<file path="config.mk">
export PLATFORM = ihp-sg13g2
export DESIGN_NAME = instr_encoder
export DESIGN_NICKNAME = d
export VERILOG_FILES = /design/src/rtl/instr_encoder.sv
export SDC_FILE = /design/constraint.sdc
export NUM_CORES = 1
export LEC_CHECK = 0
export BUFFER_PORTS_ARGS = -buffer_cell sg13g2_buf_2
export CAP_MARGIN = 15
export CELL_PAD_IN_SITES_DETAIL_PLACEMENT = 2
export CELL_PAD_IN_SITES_GLOBAL_PLACEMENT = 2
export CORE_MARGIN = 30
export CORE_UTILIZATION = 38
export CTS_BUF_LIST = sg13g2_buf_16
export DETAILED_ROUTE_END_ITERATION = 16
export GPL_TIMING_DRIVEN = 0
export PLACE_DENSITY_LB_ADDON = 0.1
export SKIP_CTS_REPAIR_TIMING = 1
export SYNTH_ARGS = -nofsm -noshare
export SYNTH_HDL_FRONTEND = slang
export SYNTH_SLANG_ARGS = --single-unit
</file>
<file path="constraint.sdc">
create_clock -name Clk -period 2 [get_ports Clk]
set_clock_uncertainty 0.05 [all_clocks]
set_input_delay 0.2 -clock Clk [delete_from_list [all_inputs] [get_ports Clk]]
set_output_delay 0.2 -clock Clk [all_outputs]
set_load 0.005 [all_outputs]
</file>
<file path="src/rtl/instr_encoder.sv">
// MIPS instruction encoder: mnemonic ID plus operand fields in, 32-bit machine word out,
// through a 2-entry in-order output buffer with emitted/illegal counters.
module instr_encoder #(
    parameter int unsigned DEPTH = 2,
    parameter int unsigned CNT_W = 16
) (
    input  logic             Clk,
    input  logic             Rst_n,
    input  logic             InValid,
    output logic             InReady,
    input  logic [4:0]       Mnemonic,
    input  logic [4:0]       Rs,
    input  logic [4:0]       Rt,
    input  logic [4:0]       Rd,
    input  logic [4:0]       Shamt,
    input  logic [15:0]      Imm,
    input  logic [25:0]      Target,
    output logic             OutValid,
    input  logic             OutReady,
    output logic [31:0]      Instruction,
    output logic             Illegal,
    output logic [CNT_W-1:0] EmitCount,
    output logic [CNT_W-1:0] IllegalCount
);

    logic [31:0]      word;
    logic             legal;
    logic [31:0]      mem_q [2];
    logic             rd_ptr_q, wr_ptr_q;
    logic [1:0]       count_q, count_d;
    logic             illegal_q;
    logic [CNT_W-1:0] emit_q, ill_cnt_q;
    logic             accept, push, pop;

    always_comb begin
        word  = '0;
        legal = 1'b1;
        case (Mnemonic)
            5'd0:  word = {6'h00, Rs, Rt, Rd, 5'd0, 6'h20};
            5'd1:  word = {6'h00, Rs, Rt, Rd, 5'd0, 6'h22};
            5'd2:  word = {6'h1C, Rs, Rt, Rd, 5'd0, 6'h18};
            5'd3:  word = {6'h00, Rs, Rt, Rd, 5'd0, 6'h24};
            5'd4:  word = {6'h00, Rs, Rt, Rd, 5'd0, 6'h25};
            5'd5:  word = {6'h00, Rs, Rt, Rd, 5'd0, 6'h27};
            5'd6:  word = {6'h00, Rs, Rt, Rd, 5'd0, 6'h26};
            5'd7:  word = {6'h00, 5'd0, Rt, Rd, Shamt, 6'h00};
            5'd8:  word = {6'h00, 5'd0, Rt, Rd, Shamt, 6'h02};
            5'd9:  word = {6'h00, Rs, Rt, Rd, 5'd0, 6'h2A};
            5'd10: word = {6'h00, Rs, 15'd0, 6'h08};
            5'd11: word = {6'h01, Rs, 5'd0, Imm};
            5'd12: word = {6'h01, Rs, 5'd1, Imm};
            5'd13: word = {6'h03, Target};
            5'd14: word = {6'h08, Rs, Rt, Imm};
            5'd15: word = {6'h0C, Rs, Rt, Imm};
            5'd16: word = {6'h0D, Rs, Rt, Imm};
            5'd17: word = {6'h0E, Rs, Rt, Imm};
            5'd18: word = {6'h0A, Rs, Rt, Imm};
            5'd19: word = {6'h23, Rs, Rt, Imm};
            5'd20: word = {6'h2B, Rs, Rt, Imm};
            5'd21: word = {6'h28, Rs, Rt, Imm};
            5'd22: word = {6'h21, Rs, Rt, Imm};
            5'd23: word = {6'h20, Rs, Rt, Imm};
            5'd24: word = {6'h29, Rs, Rt, Imm};
            5'd25: word = {6'h04, Rs, Rt, Imm};
            5'd26: word = {6'h05, Rs, Rt, Imm};
            5'd27: word = {6'h07, Rs, 5'd0, Imm};
            5'd28: word = {6'h06, Rs, 5'd0, Imm};
            5'd29: word = {6'h02, Target};
            default: legal = 1'b0;
        endcase
    end

    // Ready depends only on registered occupancy, so a same-cycle pop never frees a slot.
    assign InReady     = Rst_n && (count_q < 2'(DEPTH));
    assign OutValid    = (count_q != 2'd0);
    assign Instruction = OutValid ? mem_q[rd_ptr_q] : 32'd0;
    assign Illegal     = illegal_q;
    assign EmitCount   = emit_q;
    assign IllegalCount = ill_cnt_q;

    assign accept = InValid && InReady;
    assign push   = accept && legal;
    assign pop    = OutValid && OutReady;

    always_comb begin
        count_d = count_q;
        if (push && !pop) begin
            count_d = count_q + 2'd1;
        end else if (pop && !push) begin
            count_d = count_q - 2'd1;
        end
    end

    always_ff @(posedge Clk or negedge Rst_n) begin
        if (!Rst_n) begin
            for (int i = 0; i < 2; i++) begin
                mem_q[i] <= '0;
            end
            rd_ptr_q  <= 1'b0;
            wr_ptr_q  <= 1'b0;
            count_q   <= 2'd0;
            illegal_q <= 1'b0;
            emit_q    <= '0;
            ill_cnt_q <= '0;
        end else begin
            count_q   <= count_d;
            illegal_q <= accept && !legal;
            if (push) begin
                mem_q[wr_ptr_q] <= word;
                wr_ptr_q        <= ~wr_ptr_q;
            end
            if (pop) begin
                rd_ptr_q <= ~rd_ptr_q;
                emit_q   <= emit_q + 1'b1;
            end
            if (accept && !legal) begin
                ill_cnt_q <= ill_cnt_q + 1'b1;
            end
        end
    end

endmodule

</file>
<file path="ihp-sg13g2_excerpts/config.mk">
# From ihp-sg13g2/config.mk (excerpt)
# The design's config.mk overrides what is set with ?=.
export DONT_USE_CELLS += \
sg13g2_lgcp_1 \
sg13g2_sighold \
sg13g2_slgcp_1 \
sg13g2_dfrbp_2
export CORE_MARGIN ?= 17.5
export PLACE_DENSITY ?= 0.65
export MIN_ROUTING_LAYER    ?= Metal2
export MAX_ROUTING_LAYER    ?= Metal5
</file>
<file path="ihp-sg13g2_excerpts/tech.lef">
# From ihp-sg13g2/lef/sg13g2_tech.lef (excerpt)
LAYER Metal2
  TYPE ROUTING ;
  DIRECTION VERTICAL ;
  PITCH 0.48 ;
  WIDTH 0.20 ;
END Metal2
LAYER Metal3
  TYPE ROUTING ;
  DIRECTION HORIZONTAL ;
  PITCH 0.42 ;
  WIDTH 0.20 ;
END Metal3
LAYER Metal4
  TYPE ROUTING ;
  DIRECTION VERTICAL ;
  PITCH 0.48 ;
  WIDTH 0.20 ;
END Metal4
LAYER Metal5
  TYPE ROUTING ;
  DIRECTION HORIZONTAL ;
  PITCH 0.42 ;
  WIDTH 0.20 ;
END Metal5
# From ihp-sg13g2/lef/sg13g2_stdcell.lef (excerpt)
SITE CoreSite
  CLASS CORE ;
  SIZE 0.48 BY 3.78 ;
END CoreSite
</file>
<file path="ihp-sg13g2_excerpts/setRC.tcl">
# From ihp-sg13g2/setRC.tcl (excerpt)
# Resistance in kohm and capacitance in pF, per um of wire. Final timing uses extracted values instead.
set_layer_rc -layer Metal2 -resistance 2.53519E-03 -capacitance 1.69121E-04
set_layer_rc -layer Metal3 -resistance 1.54329E-03 -capacitance 1.82832E-04
set_layer_rc -layer Metal4 -resistance 6.31424E-04 -capacitance 1.66454E-04
set_layer_rc -layer Metal5 -resistance 6.84051E-04 -capacitance 8.57431E-05
set_wire_rc -signal -resistance 2.07259E-03 -capacitance 1.73072E-04
set_wire_rc -clock -resistance 2.48603E-03 -capacitance 1.44812E-04
</file>
<file path="ihp-sg13g2_excerpts/cells.lib">
/* An excerpt, not the whole library; the values are those that the flow read. It holds, for a
   selection of cell families, the type with the most instances after synthesis of the first run. It
   also covers part of the worst setup path after layout of the first run. Some of that path's arcs
   have their delay table, with only the index points near the path's slews and loads. Further
   tables are examples, with their first few index points only. Other cells, attributes and tables
   are omitted. */
/* ihp-sg13g2/lib/sg13g2_stdcell_typ_1p20V_25C.lib */
library (sg13g2_stdcell_typ_1p20V_25C) {
  delay_model : table_lookup;
  capacitive_load_unit (1,pf);
  leakage_power_unit : "1pW";
  time_unit : "1ns";
  voltage_unit : "1V";
  nom_temperature : 25;
  nom_voltage : 1.2;
  operating_conditions (sg13g2_stdcell_typ_1p20V_25C) {
    process : 1;
    temperature : 25;
    voltage : 1.2;
  }
  lu_table_template (TIMING_DELAY_7x7ds1) {
    variable_1 : input_net_transition;
    variable_2 : total_output_net_capacitance;
  }
  power_lut_template (passive_POWER_7x1ds1) {
    variable_1 : input_transition_time;
  }
  cell (sg13g2_a21oi_1) {
    area : 9.072;
    cell_leakage_power : 114.477;
    pin (Y) {
      direction : "output";
      function : "!((A1*A2)+B1)";
      timing () {
        related_pin : "A1";
        timing_sense : negative_unate;
        timing_type : combinational;
        cell_fall (TIMING_DELAY_7x7ds1) {
          index_1 ("0.0186, 0.0966");
          index_2 ("0.001, 0.0234");
          values ( \
            "0.0394872, 0.134277", \
            "0.0686326, 0.176287" \
          );
        }
      }
    }
    pin (A1) {
      direction : "input";
      capacitance : 0.00301392;
    }
    pin (A2) {
      direction : "input";
      capacitance : 0.00304949;
    }
    pin (B1) {
      direction : "input";
      capacitance : 0.00287829;
    }
  }
  cell (sg13g2_buf_1) {
    area : 7.2576;
    cell_leakage_power : 110.317;
    pin (X) {
      direction : "output";
      function : "A";
      timing () {
        related_pin : "A";
        timing_sense : positive_unate;
        timing_type : combinational;
        cell_rise (TIMING_DELAY_7x7ds1) {
          index_1 ("0.0186, 0.0966, 0.174");
          index_2 ("0.001, 0.0234, 0.039");
          values ( \
            "0.0497009, 0.115315, 0.158891", \
            "0.0829743, 0.149228, 0.192875", \
            "0.103788, 0.170779, 0.214343" \
          );
        }
      }
    }
    pin (A) {
      direction : "input";
      capacitance : 0.00226339;
    }
  }
  cell (sg13g2_buf_2) {
    area : 9.072;
    pin (X) {
      direction : "output";
      function : "A";
      timing () {
        related_pin : "A";
        timing_sense : positive_unate;
        timing_type : combinational;
        cell_rise (TIMING_DELAY_7x7ds1) {
          index_1 ("0.0186, 0.0966, 0.174");
          index_2 ("0.001, 0.0468, 0.078, 0.1296");
          values ( \
            "0.0560683, 0.126202, 0.169967, 0.241918", \
            "0.0935084, 0.164723, 0.20844, 0.280341", \
            "0.117733, 0.190429, 0.234213, 0.306203" \
          );
        }
      }
    }
    pin (A) {
      direction : "input";
      capacitance : 0.00261926;
    }
  }
  cell (sg13g2_buf_4) {
    area : 14.5152;
    pin (X) {
      direction : "output";
      function : "A";
      timing () {
        related_pin : "A";
        timing_sense : positive_unate;
        timing_type : combinational;
        cell_rise (TIMING_DELAY_7x7ds1) {
          index_1 ("0.0186, 0.0966");
          index_2 ("0.001, 0.0936");
          values ( \
            "0.0708627, 0.146472", \
            "0.112562, 0.189354" \
          );
        }
      }
    }
    pin (A) {
      direction : "input";
      capacitance : 0.00370215;
    }
  }
  cell (sg13g2_dfrbpq_1) {
    area : 48.9888;
    cell_leakage_power : 510.516;
    pin (Q) {
      direction : "output";
      function : "IQ";
    }
    pin (CLK) {
      direction : "input";
      capacitance : 0.00276968;
      internal_power () {
        rise_power (passive_POWER_7x1ds1) {
          index_1 ("0.0186, 0.0966, 0.174");
          values ( \
            "0.0110468, 0.0106605, 0.0106869" \
          );
        }
      }
    }
    pin (D) {
      direction : "input";
      capacitance : 0.00141962;
    }
    pin (RESET_B) {
      direction : "input";
      capacitance : 0.00508666;
    }
    ff (IQ,IQN) {
      clear : "RESET_B'";
      clocked_on : "CLK";
      next_state : "D";
    }
  }
  cell (sg13g2_nand2_1) {
    area : 7.2576;
    cell_leakage_power : 81.2456;
    pin (Y) {
      direction : "output";
      function : "!(A*B)";
    }
    pin (A) {
      direction : "input";
      capacitance : 0.00288593;
    }
    pin (B) {
      direction : "input";
      capacitance : 0.00297812;
    }
  }
  cell (sg13g2_nand3b_1) {
    area : 12.7008;
    pin (Y) {
      direction : "output";
      function : "!(!A_N*B*C)";
      timing () {
        related_pin : "B";
        timing_sense : negative_unate;
        timing_type : combinational;
        cell_fall (TIMING_DELAY_7x7ds1) {
          index_1 ("0.0186, 0.0966");
          index_2 ("0.001, 0.0234");
          values ( \
            "0.0562315, 0.19242", \
            "0.0810279, 0.225939" \
          );
        }
      }
    }
    pin (A_N) {
      direction : "input";
      capacitance : 0.00222256;
    }
    pin (B) {
      direction : "input";
      capacitance : 0.00297309;
    }
    pin (C) {
      direction : "input";
      capacitance : 0.00298984;
    }
  }
  cell (sg13g2_nor2_1) {
    area : 7.2576;
    cell_leakage_power : 82.9235;
    pin (Y) {
      direction : "output";
      function : "!(A+B)";
    }
    pin (A) {
      direction : "input";
      capacitance : 0.00304068;
    }
    pin (B) {
      direction : "input";
      capacitance : 0.00291906;
    }
  }
  cell (sg13g2_nor2b_1) {
    area : 9.072;
    pin (Y) {
      direction : "output";
      function : "!(A+!B_N)";
      timing () {
        related_pin : "A";
        timing_sense : negative_unate;
        timing_type : combinational;
        cell_rise (TIMING_DELAY_7x7ds1) {
          index_1 ("0.0186, 0.0966");
          index_2 ("0.001, 0.0234");
          values ( \
            "0.035322, 0.168088", \
            "0.0582541, 0.20336" \
          );
        }
      }
    }
    pin (A) {
      direction : "input";
      capacitance : 0.00292348;
    }
    pin (B_N) {
      direction : "input";
      capacitance : 0.00226593;
    }
  }
}
</file>
# The excerpt's cells in the synthesized netlist of the first run
# synth_cell_usage
cell_type	n	area_um2
dfrbpq_1	101	4947.9
a21oi_1	97	880.0
nand2_1	73	529.8
nor2_1	58	420.9
buf_1	35	254.0
nor2b_1	9	81.6
buf_2	6	54.4
buf_4	1	14.5
nand3b_1	1	12.7
other types (19)	216	2420.1
all cells	597	9616.0

# Slew, load and delay along the final worst setup path of the first run
# With extracted wires. A load is pins plus wire; the timer also models wire resistance, so a delay can differ from the table's value at that load.
# layout_path_start
path_type	input to register
input_arrival_ns	0.2000
# layout_arcs
cell_type	pins	edge_in_out	wire_delay_in_ns	in_slew_ns	output_load_pF	arc_delay_ns	out_arrival_ns
buf_2	A to X	rise to rise	0.0001	0.0001	0.0358	0.0998	0.2998
buf_4	A to X	rise to rise	0.0002	0.0814	0.0518	0.1459	0.4459
buf_2	A to X	rise to rise	0.0004	0.0675	0.0353	0.1324	0.5787
buf_4	A to X	rise to rise	0.0001	0.0814	0.0455	0.1409	0.7198
nand3b_1	B to Y	rise to fall	0.0003	0.0615	0.0067	0.1057	0.8258
nor2b_1	A to Y	fall to rise	0.0000	0.0826	0.0041	0.0739	0.8997
buf_2	A to X	rise to rise	0.0000	0.0627	0.0375	0.1332	1.0330
nor2b_1	B_N to Y	rise to rise	0.0009	0.0859	0.0040	0.1182	1.1521
buf_1	A to X	rise to rise	0.0000	0.0607	0.0192	0.1210	1.2731
buf_2	A to X	rise to rise	0.0003	0.0860	0.0172	0.1135	1.3869
buf_2	A to X	rise to rise	0.0001	0.0471	0.0572	0.1535	1.5405
buf_2	A to X	rise to rise	0.0023	0.1226	0.0219	0.1342	1.6771
buf_4	A to X	rise to rise	0.0001	0.0570	0.0536	0.1337	1.8108
a21oi_1	A1 to Y	rise to fall	0.0010	0.0687	0.0059	0.0807	1.8925
# layout_capture
t_arrival_ns	1.8925
required_time_ns	2.0357
slack_ns	0.1431

==> results of run 1 <==
==> kinds of logic (layout without fill, tap and decap cells) <==
group	Yosys count	count (layout)	synth area share, %
simple gates	245	245	21.4
flops	101	101	51.5
xor+xnor	34	34	5.13
mux	13	13	2.45
buf+inv	59	274	4.89
compound gates	145	145	14.7
==> area by class of cell <==
| type | count | share of cell area [%] |
|---|---|---|
| multi-input combinational | 437 | 34.8 |
| timing repair buffer | 187 | 13.5 |
| inverter | 14 | 0.631 |
| clock buffer | 17 | 6.39 |
| clock inverter | 11 | 0.496 |
| buffer | 45 | 3.26 |
| sequential | 101 | 41.0 |
==> state kept, by name, summed over array words and instances, names as in the netlist <==
| name | cells |
|---|---|
| wr_ptr_q | 1 |
| mem_q | 64 |
| IllegalCount | 16 |
| Illegal | 1 |
| rd_ptr_q | 1 |
| count_q | 2 |
| EmitCount | 16 |
==> metrics by stage <==
stage               cell area [um2]  util (%)  setup WS (ps)
finish                        12100      48.0            143
global route                  12100      48.0           3.36
CTS                           12000      47.9           -565
detailed placement            11200      44.6           -801
global placement              10800      43.0           -800
floorplan                      9620         -            709
==> how the worst min path moves through the flow <==
stage,endpoint,slack [ps],cells past startpoint
after floorplan,mem_q[26]$_DFFE_PN0P_,210,2
after global placement,IllegalCount[15]$_DFFE_PN0P_,220,1
after detailed placement,EmitCount[15]$_DFFE_PN0P_,230,1
after CTS,count_q[1]$_DFFE_PN0P_,110,2
after global routing,count_q[1]$_DFFE_PN0P_,30,2
final,count_q[1]$_DFFE_PN0P_,110,2
==> routing by layer <==
layer / share of wire [%] / global-route usage (%) / vias up
Metal4: 1.3 / 0 / 0
Metal2: 54 / 19.8 / 2375
Metal5: 0 / 0 / -
Metal1: - / - / 2519
Metal3: 45 / 12.9 / 50
==> report_power, final <==
group	switching (W)	internal, W
Combinational	0.00114	0.000907
Clock	0.000642	0.00124
Sequential	0.000281	0.00372
Total	0.00206	0.00587
==> placed cells by master, fill, tap and decap left out, types with 24 or more instances in the layout <==
cell,instances
buf_2,142
dfrbpq_1,101
a21oi_1,97
buf_1,83
nand2_1,73
nor2_1,58
nand2b_1,38
inv_1,25
xnor2_1,25
o21ai_1,24
==> reports/results.tsv, run 1 <==
metric	value	unit
run_status	finished with violations	
failing_checks	fanout limit	
global_route.overflow_total	0	
worstReg2RegStart	count_q[1]$_DFFE_PN0P_	
reg2reg_setup_slack	390	ps
core_region_area	0.0251	mm2
postSynthCellCount	597	
post_synth_most_frequent_cells	101 x dfrbpq_1, 97 x a21oi_1, 73 x nand2_1	
placement_rows	42	
critical_path_required	2040	ps
finalSetupTns	0	ps
fin_crit	1860	ps
cp-end-kind	register	
multiInputGateArea	0.00420	mm2
die_area	0.0480	mm2
finalCritPeriodShare	92.8	%
port_buffers	132	
worstSetupEndpoint	mem_q[47]$_DFFE_PN0P_	
class_of_the_tightest_hold_or_removal_check	in2reg	
tritoncts	done	
clk_pin_slew_worst_paths	30	ps
area_growth_syn_to_layout	25.5	%
hp-start	OutReady	
detail_route.wirelength	28.7	mm
synthesis.area	0.00962	mm2
initial_utilization	38.2	%
filler_cell_count	1650	
post_synth_main_area_contributors	dfrbpq_1 51%, a21oi_1 9.2%, nand2_1 5.5%	
drv_cap	0	
syn-mean-instance-area	16.1	um2
avgViaCountPerCell	6.09	
synth_top_area_share	51.5	%
vias	4944	
worst-r2r-cell-count	10	
skew_pair_late_insertion_delay	240	ps
route.metal3.wl	12.9	mm
crit_path_top_delay_cell	buf_4	
synth_cell_types	28	
grt_antenna_before_repair	0	
crit_path_max_fanout	8	
yosys_warnings	1	
fanout_violations	1	
worst_setup_path_start_kind	input port	
first_iter_violations	214	
crit_chain	buf_2 -> buf_4 -> buf_2 -> buf_4 -> nand3b_1 -> nor2b_1 -> buf_2 -> nor2b_1 -> buf_1 -> buf_2 -> buf_2 -> buf_2 -> buf_4 -> a21oi_1	
wire_per_inst	35.4	um
cpPeakStageDelay	150	ps
path_common_cell	buf_2	
cts.sink_count	101	
num-nets-final	874	
drive_above_1_share	20.7	%
power.density	657	mW/mm2
postSynthNetCount	668	
dp_hpwl	23.2	mm
cp_num_buf_inv	10	
reg2reg_to	mem_q[47]$_DFFE_PN0P_	
cts.path.max_buffers	2	
cp.arrival	1890	ps
cts_htree_levels	4	
critical_path_depth	14	
grt_first_pass_wirelength	42.7	mm
grtUsageTotal	7.99	%
timing.slew.headroom	82.5	%
stdcell_count	812	
pin_count_of_the_biggest_net_entering_global_routing	17	
total_power	0.00793	W
seq_area_frac_synth	51.5	%
setup_repair_after_global_routing_missed_its_margin	no	
vdd_ir_drop_max	14.6	mV
metal4RoutedLength	371	um
yosys.cell_count.top_type	dfrbpq_1	
synth_seq_cells	101	
cpLargestDelayFamily	buffers and inverters	
die_w	219	um
detail-route-antenna-nets	0	
final-max-slew-violation-count	0	
num_tap_cells	0	
tritoncts.num_buffers	17	
worst_hold_slack	110	ps
hold_violations	0	
cts_root_buffer	buf_16	
crit_start	Rst_n	
drc	0	
vertical_die_dimension	219	um
place.gp.congestion	0.551	
crit_type	in2reg	
setup-violations-final	0	
number_of_global_route_vias_before_repair	5582	
number_of_primary_i_o_pins	138	
leakage	869	nW
wirelength_metal2	15.4	mm
n_antenna_cell	0	
synthFlopType	dfrbpq_1	
area.sequential	0.00495	mm2
max_clock_freq	539	MHz
placed_cells	784	
yosys.area.top_type	dfrbpq_1	
tightestPinTransition	438	ps
firstDrtPassIters	4	
(Power assumes the default switching activity.)
==> run 2, diff against run 1 <==
Settings changed: CELL_PAD_IN_SITES_DETAIL_PLACEMENT 2 to unset, CELL_PAD_IN_SITES_GLOBAL_PLACEMENT 2 to unset, CORE_UTILIZATION 38 to 59, MAX_ROUTING_LAYER set to Metal4, PLACE_DENSITY set to 0.88, PLACE_DENSITY_LB_ADDON 0.1 to unset.
==> run 2 against run 1 <==
The flow still finishes with violations (fanout limit); sequential power about the same; sequential cell count unchanged; fmax increased by 0.86%; die area decreased by 27%; design area decreased by 0.29%; worst setup slack improved by 16 ps; hold slack improved by 19 ps; first-iteration DRC count increased by 66%; total power decreased by 1.0%; combinational power decreased by 2%; count of clock-buffer cells in the layout unchanged; largest cell class unchanged.
==> reports/results.tsv, run 2 (synthesis gave the netlist of run 1 again) <==
metric	value	unit	change
cts_root_buffer	buf_16		
tritoncts.num_buffers	17		unchanged
pin_count_of_the_biggest_net_entering_global_routing	17		unchanged
port_buffers	132		unchanged
core_region_area	0.0159	mm2	-37%
intPower	0.00586	W	about the same
die_area	0.0352	mm2	-27%
metal2_demand_to_capacity_share_in_global_routing	24.2	%	+4.3 points
dp_hpwl	19.6	mm	-16%
cp.arrival	1870	ps	-20 ps
global_route.overflow_total	0		unchanged
reg2reg_setup_slack	380	ps	about the same
detail-route-antenna-nets	0		unchanged
pwr-share-clk	23.4	%	-0.4 points
drv_cap	0		unchanged
setup_repair_after_global_routing_missed_its_margin	no		
crit_path_max_fanout	8		unchanged
cts.path.max_buffers	2		unchanged
whs_path_depth	2		unchanged
path_common_cell	buf_2		
fin_crit	1840	ps	-15.8 ps
timing.slew.headroom	83.1	%	+0.61 points
combPwrFrac	25.6	%	-0.2 points
seqPwrFrac	50.9	%	+0.5 points
firstDrtPassIters	5		+1
drc	0		unchanged
switching_share	25.3	%	-0.69 points
total_power	0.00785	W	-1.0%
cts_htree_levels	4		unchanged
finalCoreUtilization	75.9	%	+28 points
die_w	188	um	-14%
worst_hold_slack	129	ps	+19.0 ps
crit_chain	buf_2 -> buf_2 -> buf_2 -> nand3b_1 -> nor2b_1 -> buf_2 -> and2_1 -> buf_1 -> buf_4 -> buf_2 -> buf_2 -> buf_1 -> a21oi_1		
initial_utilization	60.6	%	+22 points
min_delay_worst_endpoint	count_q[1]$_DFFE_PN0P_		
cts.sink_count	101		unchanged
detail_route.wirelength	24.3	mm	-15%
cp-end-kind	register		
route.metal3.wl	9.82	mm	-24%
grtUsageTotal	12.6	%	+4.6 points
number_of_global_route_vias_before_repair	5134		-8.0%
class_of_the_tightest_hold_or_removal_check	in2reg		
grtUsagemetal3	13.1	%	+0.22 points
vertical_die_dimension	188	um	-14%
hold_violations	0		unchanged
wire_per_inst	30.0	um	-15%
vias	5121		+3.6%
cpPeakStageDelay	180	ps	+30 ps
run_status	finished with violations		
layout.cells.most_common	buf_2		
placement_rows	33		-21%
registers.top_by_ff_count	mem_q		
critical_path_required	2030	ps	about the same
number_of_primary_i_o_pins	138		unchanged
max_clock_freq	543	MHz	+0.86%
failing_checks	fanout limit		
worstReg2RegStart	count_q[1]$_DFFE_PN0P_		
tightestPinTransition	423	ps	-15.4 ps
largest_register_ffs	64		unchanged
avgViaCountPerCell	6.32		+3.8%
grt_antenna_before_repair	0		unchanged
tritoncts	done		
final-max-slew-violation-count	0		unchanged
worst_setup_path_start_kind	input port		
place.gp.congestion	0.683		+24%
worst-r2r-cell-count	10		unchanged
crit_path_top_delay_cell	buf_1		
setup-violations-final	0		unchanged
fanout_violations	1		unchanged
skew_pair_late_insertion_delay	210	ps	-30 ps
finalSetupTns	0	ps	unchanged
wirelength_metal2	13.2	mm	-15%
clk_pin_slew_worst_paths	30	ps	about the same
gr-usage-metal4	0.360	%	+0.36 points
area_growth_syn_to_layout	25.2	%	
power.density	652	mW/mm2	-0.72%
filler_cell_count	669		-59%
cp_num_buf_inv	9		-1
metal4RoutedLength	1.32	mm	+260%
finalCritPeriodShare	92.1	%	-0.79 points
leakage	334	nW	-62%
num-nets-final	872		-0.23%
grt_first_pass_wirelength	36.8	mm	-14%
num_tap_cells	0		unchanged
drive_above_1_share	20.5	%	-0.20 points
reg2reg_to	mem_q[28]$_DFFE_PN0P_		
crit_type	in2reg		
switchingPower	0.00199	W	-3.6%
grt.busiest_layer	Metal2		
most_frequent_cells_in_the_layout	143 x buf_2, 101 x dfrbpq_1, 97 x a21oi_1		
cpLargestDelayFamily	buffers and inverters		
vdd_ir_drop_max	24.2	mV	+66%
n_antenna_cell	0		unchanged
hp-start	OutReady		
first_iter_violations	356		+66%
==> run 2: changes by cell type in the layout (fill, tap and decap cells not counted), sizes merged <==
cell,change
buf,-2
==> run 2: cell type report <==
type                    count  area [um2]  share of cell area (%)
flip-flops and latches    101        4950                    41.1
multi-input cells         437        4200                    34.9
repair buffers            185        1590                    13.2
clock buffers              17         771                    6.41
plain buffers              45         394                    3.27
inverters                  14        76.2                   0.633
clock inverters            11        59.9                   0.497
==> run 2: worst max path at each step <==
| stage | slack, ps | depth (start not counted) | to | from |
|---|---|---|---|---|
| global placement | -720 | 9 | mem_q[57]$_DFFE_PN0P_ | Rst_n |
| floorplan | 710 | 6 | IllegalCount[15]$_DFFE_PN0P_ | Mnemonic[3] |
| global route | 20 | 13 | mem_q[28]$_DFFE_PN0P_ | Rst_n |
| finish | 160 | 13 | mem_q[28]$_DFFE_PN0P_ | Rst_n |
| CTS | -370 | 14 | mem_q[60]$_DFFE_PN0P_ | Rst_n |
| detailed placement | -560 | 14 | mem_q[60]$_DFFE_PN0P_ | Rst_n |
==> run 2: power groups by stage <==
stage               sequential (W)  clock, W  combinational, W
finish                     0.00400   0.00184           0.00201
detailed placement         0.00402         0           0.00197
global route               0.00404   0.00192           0.00222
CTS                        0.00399   0.00186           0.00201
floorplan                  0.00394         0           0.00107
global placement           0.00398         0           0.00181
==> run 2: worst register-to-register path, stage by stage, from the launching register on <==
cell	delay (ps)
dfrbpq_1	210
nand3b_1	140
nor2b_1	70
buf_2	130
and2_1	100
buf_1	110
buf_4	120
buf_2	150
buf_2	130
buf_1	180
a21oi_1	110
==> run 2: per-stage QoR <==
stage          std cells  setup slack (ps)  cell area, um2
4_1_cts              810              -368           12000
3_3_place_gp         729              -720           10800
6_report             810               159           12000
3_5_place_dp         782              -557           11200
2_1_floorplan        597               709            9620
5_1_grt              810              23.4           12000
==> run 2: metal layers <==
layer   share of wire [%]  vias up
Metal3                 40      233
Metal4                5.4        0
Metal5                  0        -
Metal2                 54     2362
Metal1                  -     2526
